[config.mk]
export PLATFORM = asap7
export DESIGN_NAME = saw_tx_ctrl
export DESIGN_NICKNAME = d
export VERILOG_FILES = /design/src/rtl/saw_tx_ctrl.sv
export SDC_FILE = /design/constraint.sdc
export NUM_CORES = 1
export LEC_CHECK = 0
export BUFFER_PORTS_ARGS = -buffer_cell BUFx2_ASAP7_75t_R
export CAP_MARGIN = 20
export CORE_MARGIN = 3
export CORE_UTILIZATION = 48
export CORNER = WC
export DETAILED_ROUTE_END_ITERATION = 12
export MAX_ROUTING_LAYER = M5
export PLACE_DENSITY = 0.82
export SYNTH_ARGS = -nofsm -noshare
export SYNTH_HDL_FRONTEND = slang
export SYNTH_SLANG_ARGS = --single-unit
[constraint.sdc]
# times in ps, capacitances in fF
create_clock -name clk -period 1130 [get_ports clk]
set_clock_uncertainty 15 [all_clocks]
set_input_delay 113 -clock clk [delete_from_list [all_inputs] [get_ports clk]]
set_output_delay 113 -clock clk [all_outputs]
set_load 10 [all_outputs]
[src/rtl/saw_tx_ctrl.sv]
// Stop-and-wait ARQ sender: issues one payload at a time with an alternating sequence bit,
// then retransmits on NAK or timeout until it is acknowledged or the retry budget runs out.
module saw_tx_ctrl #(
  parameter int BW        = 40,
  parameter int TIMEOUT   = 64,
  parameter int MAX_RETRY = 3
) (
  input  logic                                                 clk,
  input  logic                                                 rst,
  input  logic                                                 req_valid,
  output logic                                                 req_ready,
  input  logic [BW-1:0]                                        req_data,
  output logic                                                 tx_valid,
  output logic [BW-1:0]                                        tx_payload,
  output logic                                                 tx_seq,
  input  logic                                                 ack_valid,
  input  logic                                                 ack_nak,
  input  logic                                                 ack_seq,
  output logic                                                 done,
  output logic                                                 fail,
  output logic [((MAX_RETRY > 0) ? $clog2(MAX_RETRY+1) : 1)-1:0] retry_cnt
);

  localparam int RW = (MAX_RETRY > 0) ? $clog2(MAX_RETRY + 1) : 1;
  localparam int TW = $clog2(TIMEOUT);

  typedef enum logic [1:0] {
    IDLE = 2'd0,
    SEND = 2'd1,
    WAIT = 2'd2
  } state_t;

  state_t        state;
  state_t        state_nxt;
  logic [TW-1:0] timer;

  logic accept;
  logic ack_hit;
  logic nak_hit;
  logic timeout_hit;
  logic retry_ev;
  logic can_retry;

  // An ACK wins over a coincident timeout; a NAK plus timeout collapses into one retry.
  always_comb begin
    accept      = (state == IDLE) && req_valid;
    ack_hit     = (state == WAIT) && ack_valid && !ack_nak && (ack_seq == tx_seq);
    nak_hit     = (state == WAIT) && ack_valid &&  ack_nak && (ack_seq == tx_seq);
    timeout_hit = (state == WAIT) && (timer == TW'(TIMEOUT - 1));
    retry_ev    = !ack_hit && (nak_hit || timeout_hit);
    can_retry   = (retry_cnt < RW'(MAX_RETRY));
  end

  always_ff @(posedge clk or posedge rst) begin
    if (rst) begin
      state <= IDLE;
    end else begin
      state <= state_nxt;
    end
  end

  always_comb begin
    state_nxt = state;
    case (state)
      IDLE: begin
        if (accept) begin
          state_nxt = SEND;
        end
      end
      SEND: begin
        state_nxt = WAIT;
      end
      WAIT: begin
        if (ack_hit) begin
          state_nxt = IDLE;
        end else if (retry_ev) begin
          state_nxt = can_retry ? SEND : IDLE;
        end
      end
      default: begin
        state_nxt = IDLE;
      end
    endcase
  end

  always_comb begin
    req_ready = (state == IDLE) && !rst;
    tx_valid  = (state == SEND);
  end

  // Frame bookkeeping; retry_cnt is left alone in IDLE so the last frame's count stays visible.
  always_ff @(posedge clk or posedge rst) begin
    if (rst) begin
      tx_payload <= '0;
      tx_seq     <= 1'b0;
      retry_cnt  <= '0;
      timer      <= '0;
      done       <= 1'b0;
      fail       <= 1'b0;
    end else begin
      done <= ack_hit;
      fail <= retry_ev && !can_retry;
      if (accept) begin
        tx_payload <= req_data;
        retry_cnt  <= '0;
      end else if (retry_ev && can_retry) begin
        retry_cnt <= retry_cnt + 1'b1;
      end
      if (ack_hit) begin
        tx_seq <= ~tx_seq;
      end
      if (state == SEND) begin
        timer <= '0;
      end else if (state == WAIT) begin
        timer <= timer + 1'b1;
      end
    end
  end

  a_strobes_exclusive : assert property (@(posedge clk) disable iff (rst)
    $onehot0({done, fail, tx_valid}));

  a_retry_bounded : assert property (@(posedge clk) disable iff (rst)
    retry_cnt <= RW'(MAX_RETRY));

endmodule
==> impl_metrics.csv, run 1 <==
group,metric,value,unit
outcome,status,"finished clean",
floorplan,dieArea,218.7,um^2
synthesis,synth_warnings,1,
placement,gp_congestion,0.5518,
clock_network,clock_sinks,53,
clock_network,cts_tree,"built",
route,wl_per_cell,1.905,um
finish,fin_util,64.24,%
clock_network,cts_buffer_depth,2,
timing,rsz0062_at_grt,"false",
synthesis,post_synth_num_cell_types,31,
worst_setup_path,worstSetupPathType,"reg -> reg",
clock_network,ctsHoldBuffers,0,
finish,finalInstanceArea,47.04,um^2
timing,slew_violations,0,
floorplan,row_count,31,
timing,finalWorstSetupSlack,495.6,ps
route,vias,2555,
route,detail-route-antenna-nets,0,
synthesis,yosysSeqAreaShare,54.17,%
floorplan,io_pins,93,
finish,drive_gt1_share,40.31,%
timing,finalCritPeriodShare,56.14,%
placement,place_area,46.35,um^2
clock_network,postCtsSetupBuffers,0,
power_and_ir_drop,p_leak,0.4015,uW
timing,worstMarginPinSlew,225.5,ps
timing,hold-worst-slack,18.85,ps
floorplan,fp.coreArea,73.22,um^2
global_route,grt_pass1_wl,1.286,mm
timing,fmax,1.576,GHz
global_route,grt_max_degree,35,
route,vias_per_cell,5.628,
route,finalWirelength,865,um
route,wl_m2,313,um
route,drcViolationCount,0,
worst_setup_path,cp-start-kind,"flip-flop",
placement,pre_cts_ws,504.2,ps
worst_setup_path,required,1185,ps
finish,n_fill_cell,391,
power_and_ir_drop,power.density,5562,nW/um^2
floorplan,die_x,14.79,um
synthesis,syn_area,37.09,um^2
power_and_ir_drop,ir_worst_vdd,1361,uV
route,wl_m3,348,um
hold_path,min-delay-start,"ack_nak",
clock_network,htreeDepth,2,
worst_setup_path,cp_max_fo,34,
route,drtPass1Iterations,2,
route,m4_length,134,um
timing,layout_min_cycle_time,634.4,ps
placement,portBuffers,92,
timing,slew_headroom,29.52,%
clock_network,clock-root-buffer,"BUFx2",
floorplan,die_y,14.79,um
worst_setup_path,r2r_start,"state[0]",
timing,setup_violations,0,
hold_path,holdPathEnd,"done",
floorplan,start_util,50.66,%
synthesis,synthArstFlopShare,100.0,%
global_route,first_global_vias,2330,
synthesis,syn_area_per_cell,0.1466,um^2
clock_network,path_clk_slew,72,ps
worst_setup_path,r2r-end,"retry_cnt[1]",
clock_network,cts_buffers,5,
worst_setup_path,worstSetupEndpointType,"flip-flop",
finish,fin_nets,437,
global_route,grt_use_total,6.075,%
finish,syn_to_final_growth,26.81,%
hold_path,hold_class,"in -> reg",
clock_network,post_cts_resized,0,
run,maxCapViolations,0,
clock_network,clk_latency,87,ps
timing,finalSetupTns,0,ps
worst_setup_path,cp.arrival,689,ps
timing,final_hold_viol_count,0,
synthesis,synthCells,253,
synthesis,yosys_most_used_dff,"DFFASRHQNx1",
global_route,grt_overflow,0,
route,drt_iter0_drc,54,
placement,place_hpwl,712,um
worst_setup_path,reg2reg_depth,4,
hold_path,min_path_cells,2,
worst_setup_path,rrSetupSlack,496,ps
synthesis,synth_seq_cells,53,
finish,n_antenna_cell,0,
[power breakdown]
part | leakage (uW) | internal, uW | switching [uW]
Combinational | 0.258 | 51.3 | 103
Sequential | 0.134 | 70.4 | 16.5
Clock | 0.0100 | 6.90 | 13.0
[kinds of logic (layout without fill, tap and decap cells)]
group                  after synthesis  after routing  synth area share, %
buffers and inverters               74            161                11.60
AO/OA/AOI/OAI                       55             55                15.76
AND/OR/NAND/NOR                     66             66                16.59
other                                1             53               0.1179
flip-flops                          53             53                54.17
XOR/XNOR                             4              4                1.769
[critical path, stage by stage, from the launching register on]
cell and delay (ps):
DFFASRHQNx1 154, INVx1 79, OR3x1 127, BUFx2 150, AO22x2 74
[layer usage]
metal | global-route usage, % | vias up | share of wire [%]
M7 | - | - | 0
M6 | - | 0 | 0
M5 | 2.155 | 0 | 7.9
M4 | 3.053 | 53 | 15
M3 | 7.761 | 180 | 40
M2 | 10.20 | 1326 | 36
M1 | - | 996 | -
[final cells by class]
type / instances / area, um^2 / share of cell area [%]
tie: 53 / 2.318 / 4.929
inverter: 58 / 2.552 / 5.425
clock inverter: 1 / 0.07290 / 0.1550
tap: 62 / 1.808 / 3.844
timing repair buffer: 95 / 6.926 / 14.72
clock buffer: 7 / 0.6124 / 1.302
sequential: 53 / 20.09 / 42.72
multi-input combinational: 125 / 12.66 / 26.91
[synth_stat cells, drive strengths merged, types with 2 or more instances]
cell type / instances / area (um^2)
XOR2: 2 / 0.3208
AO21: 5 / 0.4520
INV: 58 / 2.537
XNOR2: 2 / 0.3353
AO32: 3 / 0.3499
OR2: 2 / 0.1750
OA21: 40 / 4.082
NAND2: 43 / 3.762
OAI21: 2 / 0.2333
BUF: 16 / 1.764
OR5: 2 / 0.2479
AND5: 2 / 0.4082
AND3: 3 / 0.2624
DFFASRHQN: 53 / 20.09
OR3: 3 / 0.2624
OA211: 2 / 0.2333
NOR2: 6 / 0.5249
OR4: 3 / 0.3208
[worst max path at each step]
stage | startpoint | to | slack, ps | depth (start not counted)
2_1_floorplan | rst | req_ready | 488 | 2
3_3_place_gp | state[0] | retry_cnt[1] | 514 | 4
3_5_place_dp | state[0] | retry_cnt[1] | 504 | 4
4_1_cts | state[0] | tx_payload[9] | 496 | 4
5_1_grt | state[0] | tx_payload[12] | 462 | 4
6_report | state[0] | retry_cnt[1] | 496 | 4
[through the flow]
step | std cells | power (uW)
after floorplan | 305 | 221.6
after global placement | 446 | 242.9
after detailed placement | 446 | 244.6
after CTS | 454 | 264.0
after global routing | 454 | 271.4
final | 454 | 261.6
[placed cells by master (no fill, tap or decap), types with 2 or more instances in the layout]
master	synthesis	layout
OA211x2	2	2
OR4x1	2	2
XOR2x2	2	2
BUFx2	3	101
DFFASRHQNx1	53	53
OR2x2	2	2
AND3x1	3	3
OA21x2	40	40
INVx1	58	57
AO32x1	3	3
OAI21x1	2	2
OR3x1	3	3
NOR2x1	6	6
AO21x1	4	4
TIEHIx1	1	53
NAND2x1	43	43
[flip-flops by register name, summed over array words and instances, names as in the netlist]
name and count:
tx_payload 40, retry_cnt 2, done 1, fail 1
tx_seq 1, state 2, timer 6
No activity file was read; power rests on OpenSTA's default activity.
==> run 2, diff against run 1 <==
--- a/config.mk
+++ b/config.mk
@@ -5,14 +5,15 @@
 export SDC_FILE = /design/constraint.sdc
 export NUM_CORES = 1
 export LEC_CHECK = 0
+export ABC_AREA = 1
 export BUFFER_PORTS_ARGS = -buffer_cell BUFx2_ASAP7_75t_R
 export CAP_MARGIN = 20
 export CORE_MARGIN = 3
-export CORE_UTILIZATION = 48
+export CORE_UTILIZATION = 47
 export CORNER = WC
 export DETAILED_ROUTE_END_ITERATION = 12
 export MAX_ROUTING_LAYER = M5
-export PLACE_DENSITY = 0.82
+export PLACE_DENSITY = 0.84
 export SYNTH_ARGS = -nofsm -noshare
 export SYNTH_HDL_FRONTEND = slang
 export SYNTH_SLANG_ARGS = --single-unit
==> constraint.sdc (replaced) <==
# times in ps, capacitances in fF
create_clock -name clk -period 530 [get_ports clk]
set_clock_uncertainty 15 [all_clocks]
set_input_delay 53 -clock clk [delete_from_list [all_inputs] [get_ports clk]]
set_output_delay 53 -clock clk [all_outputs]
set_load 10 [all_outputs]
==> impl_metrics.csv, run 2 <==
group,metric,value,unit
synthesis,synthCells,247,
placement,portBuffers,92,
floorplan,die_y,14.74,um
synthesis,post_synth_num_cell_types,28,
hold_path,holdPathEnd,"done",
synthesis,yosysTopAreaCellShare,55.95,%
timing,slew_headroom,27.31,%
timing,layout_min_cycle_time,426.5,ps
timing,finalSetupTns,0,ps
clock_network,path_clk_slew,69,ps
placement,place_hpwl,687.3,um
route,detail-route-antenna-nets,0,
finish,finalInstanceArea,52.50,um^2
clock_network,ctsHoldBuffers,80,
timing,setup_violations,0,
route,drcViolationCount,0,
synthesis,yosys_most_used_dff,"DFFASRHQNx1",
timing,finalCritPeriodShare,80.47,%
synthesis,synth_seq_cells,53,
global_route,m4_usage,3.507,%
worst_setup_path,r2r_start,"state[0]",
floorplan,start_util,49.35,%
clock_network,cts_tree,"built",
finish,n_fill_cell,390,
worst_setup_path,cp_max_fo,7,
hold_path,min_path_cells,5,
power_and_ir_drop,p_leak,0.4904,uW
power_and_ir_drop,power.density,10670,nW/um^2
synthesis,synthArstFlopShare,100.0,%
global_route,grt_pass1_wl,1.462,mm
finish,fin_util,72.15,%
global_route,grt_max_degree,54,
clock_network,post_cts_resized,0,
timing,slew_violations,0,
floorplan,die_x,14.74,um
run,maxCapViolations,0,
worst_setup_path,crit_chain,"NOR2x2, BUFx2",
worst_setup_path,slowest_stage,"DFFASRHQNx1",
route,finalWirelength,940,um
floorplan,dieArea,217.3,um^2
worst_setup_path,worstSetupPathType,"reg -> out",
finish,largest-register,"tx_payload",
worst_setup_path,reg2reg_depth,3,
clock_network,postCtsSetupBuffers,0,
floorplan,fp.coreArea,72.77,um^2
route,vias_per_cell,5.300,
route,drt_iter0_drc,71,
clock_network,cts_buffer_depth,2,
placement,place_area,45.96,um^2
clock_network,clock-root-buffer,"BUFx2",
finish,final_cell_mix,"BUFx2, DFFASRHQNx1, TIEHIx1",
finish,largest_register_ffs,40,
hold_path,min-delay-start,"ack_nak",
power_and_ir_drop,ir_worst_vdd,2891,uV
finish,top_regs,"tx_payload: 40 flops, timer: 6 flops",
clock_network,clk_latency,83,ps
finish,fin_nets,517,
clock_network,clock_sinks,53,
timing,final_hold_viol_count,0,
finish,n_antenna_cell,0,
global_route,grt_use_total,6.861,%
synthesis,yosysSeqAreaShare,55.95,%
synthesis,ys_top_cells_by_area,"DFFASRHQNx1, NOR2x1, AO21x1",
synthesis,syn_area_per_cell,0.1454,um^2
placement,gp_congestion,0.5392,
hold_path,hold_class,"in -> reg",
finish,final_common_cell,"BUFx2",
route,drtPass1Iterations,4,
synthesis,synth_warnings,1,
floorplan,io_pins,93,
clock_network,htreeDepth,2,
outcome,status,"finished clean",
power_and_ir_drop,finalPower,560.3,uW
global_route,first_global_vias,2775,
timing,worstMarginPinSlew,232.6,ps
worst_setup_path,cp.arrival,359,ps
global_route,grt_overflow,0,
global_route,grt.busiest_layer,"M3",
finish,drive_gt1_share,43.74,%
global_route,use_m2,9.834,%
worst_setup_path,required,462,ps
floorplan,row_count,31,
finish,syn_to_final_growth,46.20,%
route,wl_per_cell,1.764,um
synthesis,synth_area_leader_cell,"DFFASRHQNx1",
route,vias,2825,
worst_setup_path,worstSetupEndpointType,"output pin",
worst_setup_path,rrSetupSlack,108,ps
timing,rsz0062_at_grt,"false",
global_route,use_m3,10.55,%
clock_network,cts_buffers,5,
timing,fmax,2.345,GHz
worst_setup_path,r2r-end,"tx_payload[11]",
worst_setup_path,cp-start-kind,"flip-flop",
synthesis,synth_commonest_cells,"DFFASRHQNx1, INVx1, NOR2x1",
synthesis,syn_area,35.91,um^2
worst_setup_path,cpPeakStageDelay,144,ps
-- run 2: how the worst max path moves through the flow --
stage / depth (start not counted) / endpoint / startpoint / slack [ps]
6_report: 2 / tx_valid / state[0] / 104
5_1_grt: 2 / tx_valid / state[0] / 85
4_1_cts: 2 / tx_valid / state[0] / 98
3_5_place_dp: 3 / tx_payload[7] / state[0] / 118
3_3_place_gp: 3 / tx_payload[6] / state[0] / 128
2_1_floorplan: 2 / req_ready / rst / 143
-- run 2: power breakdown --
part / internal [uW] / total [uW] / switching [uW]
sequential: 147 / 181 / 34.0
clock: 14.5 / 41.2 / 26.7
combinational: 105 / 338 / 233
total: 266 / 560 / 294
-- run 2: logic make-up (layout without fill, tap and decap cells) --
group	count (synthesis)	after routing	synth area share, %
buffers and inverters	67	239	10.15
and+or+nand+nor	71	71	19.16
DFF	53	53	55.95
other	1	53	0.1218
AOI/OAI and AO/OA	53	53	13.72
xor gates and xnor gates	2	2	0.8932
-- run 2: worst max-delay path: cells and delay by family, from the launching register on --
family,cells,cell delay [ps]
buffers and inverters,1,70
flip-flops,1,144
AND/OR/NAND/NOR,1,59
-- run 2: stage by stage --
step           hold slack [ps]  setup WS (ps)  std cells
6_report                 16.74          103.5        533
3_5_place_dp             74.49          117.8        445
5_1_grt                  15.42          85.50        533
4_1_cts                0.04820          97.80        532
3_3_place_gp             74.15          127.9        445
2_1_floorplan            48.59          143.3        299
-- run 2: final cells by class --
type / instances / area, um^2 / share of cell area (%)
Inverter: 56 / 2.522 / 4.804
Timing Repair Buffer: 176 / 12.99 / 24.74
Sequential cell: 53 / 20.09 / 38.27
Clock inverter: 1 / 0.07290 / 0.1389
Tap cell: 62 / 1.808 / 3.443
Clock buffer: 6 / 0.5686 / 1.083
Multi-Input combinational cell: 126 / 12.13 / 23.10
Tie cell: 53 / 2.318 / 4.415
-- run 2: metal layers --
layer,wire (um),part of all wire [%],up-vias
M1,-,-,1127
M2,303,32,1468
M3,439,47,177
M4,129,14,53
M5,68,7.2,0
M6,0,0,0
M7,0,0,-
==> run 3, diff against run 2 <==
--- a/config.mk
+++ b/config.mk
@@ -9,11 +9,11 @@
 export BUFFER_PORTS_ARGS = -buffer_cell BUFx2_ASAP7_75t_R
 export CAP_MARGIN = 20
 export CORE_MARGIN = 3
-export CORE_UTILIZATION = 47
+export CORE_UTILIZATION = 48
 export CORNER = WC
 export DETAILED_ROUTE_END_ITERATION = 12
 export MAX_ROUTING_LAYER = M5
-export PLACE_DENSITY = 0.84
+export PLACE_DENSITY = 0.83
 export SYNTH_ARGS = -nofsm -noshare
 export SYNTH_HDL_FRONTEND = slang
 export SYNTH_SLANG_ARGS = --single-unit
==> constraint.sdc (replaced) <==
# times in ps, capacitances in fF
create_clock -name clk -period 410 [get_ports clk]
set_clock_uncertainty 15 [all_clocks]
set_input_delay 41 -clock clk [delete_from_list [all_inputs] [get_ports clk]]
set_output_delay 41 -clock clk [all_outputs]
set_load 10 [all_outputs]
==> impl_metrics.csv, run 3 (synthesis gave the netlist of run 2 again) <==
group,metric,value,unit
clock_network,htreeDepth,2,
worst_setup_path,worstSetupPathType,"reg -> out",
finish,largest_register_ffs,40,
finish,final_cell_mix,"BUFx2, DFFASRHQNx1, TIEHIx1",
route,wl_m3,486,um
global_route,grt_max_degree,54,
timing,slew_violations,0,
route,vias_per_cell,5.279,
route,highest_layer,"M5",
finish,final_common_cell,"BUFx2",
finish,fin_cells,545,
finish,n_antenna_cell,0,
finish,top_regs,"tx_payload: 40 flops, timer: 6 flops",
global_route,grt_use_total,6.840,%
run,maxCapViolations,0,
global_route,grt_pass1_wl,1.424,mm
clock_network,cts_buffer_depth,2,
route,vias,2877,
worst_setup_path,cp.arrival,338,ps
timing,finalCritPeriodShare,96.07,%
finish,largest-register,"tx_payload",
floorplan,io_pins,93,
placement,dp_cells,446,
clock_network,cts_tree,"built",
clock_network,clock_sinks,53,
placement,place_hpwl,689.7,um
route,drtPass1Iterations,2,
timing,final_hold_viol_count,0,
hold_path,hold_class,"in -> reg",
global_route,first_global_vias,2805,
worst_setup_path,worstSetupEndpointType,"output pin",
clock_network,clk_latency,87,ps
clock_network,cts_buffers,5,
global_route,grt_overflow,0,
route,wl_per_cell,1.772,um
floorplan,die_x,14.65,um
placement,gp_congestion,0.5535,
timing,worstMarginPinSlew,237.2,ps
timing,fmax,2.539,GHz
power_and_ir_drop,ir_worst_vdd,3508,uV
finish,fin_util,74.68,%
worst_setup_path,cp-start-kind,"flip-flop",
finish,fin_nets,528,
power_and_ir_drop,power.density,13790,nW/um^2
route,drt_iter0_drc,54,
route,m4_length,101,um
route,finalWirelength,966,um
route,detail-route-antenna-nets,0,
timing,finalSetupTns,0,ps
timing,setup_violations,0,
worst_setup_path,required,354,ps
floorplan,die_y,14.65,um
floorplan,row_count,31,
placement,portBuffers,92,
route,wl_m2,290,um
worst_setup_path,cp_max_fo,7,
power_and_ir_drop,p_leak,0.5109,uW
timing,hold-worst-slack,6.816,ps
finish,syn_to_final_growth,49.45,%
timing,layout_min_cycle_time,393.9,ps
floorplan,start_util,49.97,%
timing,slew_headroom,25.89,%
route,drcViolationCount,0,
clock_network,clock-root-buffer,"BUFx2",
outcome,status,"finished clean",
clock_network,path_clk_slew,73,ps
floorplan,dieArea,214.6,um^2
timing,rsz0062_at_grt,"false",
floorplan,fp.coreArea,71.86,um^2
finish,drive_gt1_share,45.13,%
==> run 3: area by class of cell <==
cell class                 count  area, um^2
tie                           53       2.318
inverter                      56       2.522
clock inverter                 1      0.1021
multi-input combinational    126       12.13
sequential                    53       20.09
fill                         327       18.20
clock buffer                   7      0.7436
tap                           62       1.808
timing repair buffer         187       13.95
==> run 3: timing repair <==
action / in CTS / in global routing
setup buffers: 1 / 0
resized for setup: 0 / 1
hold endpoints to repair: 44 / 8
hold buffers: 82 / 8
setup endpoints to repair: 1 / 1
==> run 3: worst paths after layout <==
path,from,end,slack (ps),depth (start not counted)
max,state[1],tx_valid,16,3
min in group asynchronous,rst,tx_payload[38],10,3
max reg2reg,state[1],retry_cnt[0],35,8
max in group asynchronous,rst,tx_payload[33],306,3
min,req_data[4],tx_payload[4],7,4
min reg2reg,retry_cnt[1],retry_cnt[1],78,1
==> run 3: metal layers <==
metal | up-vias | GRT usage [%]
M5 | 0 | 3.336
M4 | 60 | 2.305
M6 | 0 | -
M3 | 169 | 11.09
M1 | 1150 | -
M7 | - | -
M2 | 1498 | 8.958
==> run 3: where the power goes <==
group	internal (uW)	leakage [uW]	switching, uW
Sequential	190	0.120	41.6
Clock	25.8	0.0140	36.8
Combinational	139	0.377	306
==> run 3: critical path: stages (launching register included) <==
cell         delay (ps)
DFFASRHQNx1         126
INVx3                34
NOR2x2               36
BUFx3                53
==> run 3: metrics by stage <==
step                      worst slack [ps]  area (um^2)  power, uW
after floorplan                      47.33        38.20      588.3
after global placement               24.74        46.10      661.2
after detailed placement             16.87        46.10      666.4
after CTS                            2.989        53.07      740.6
after global routing                 1.088        53.67      765.6
final                                16.11        53.67      740.2
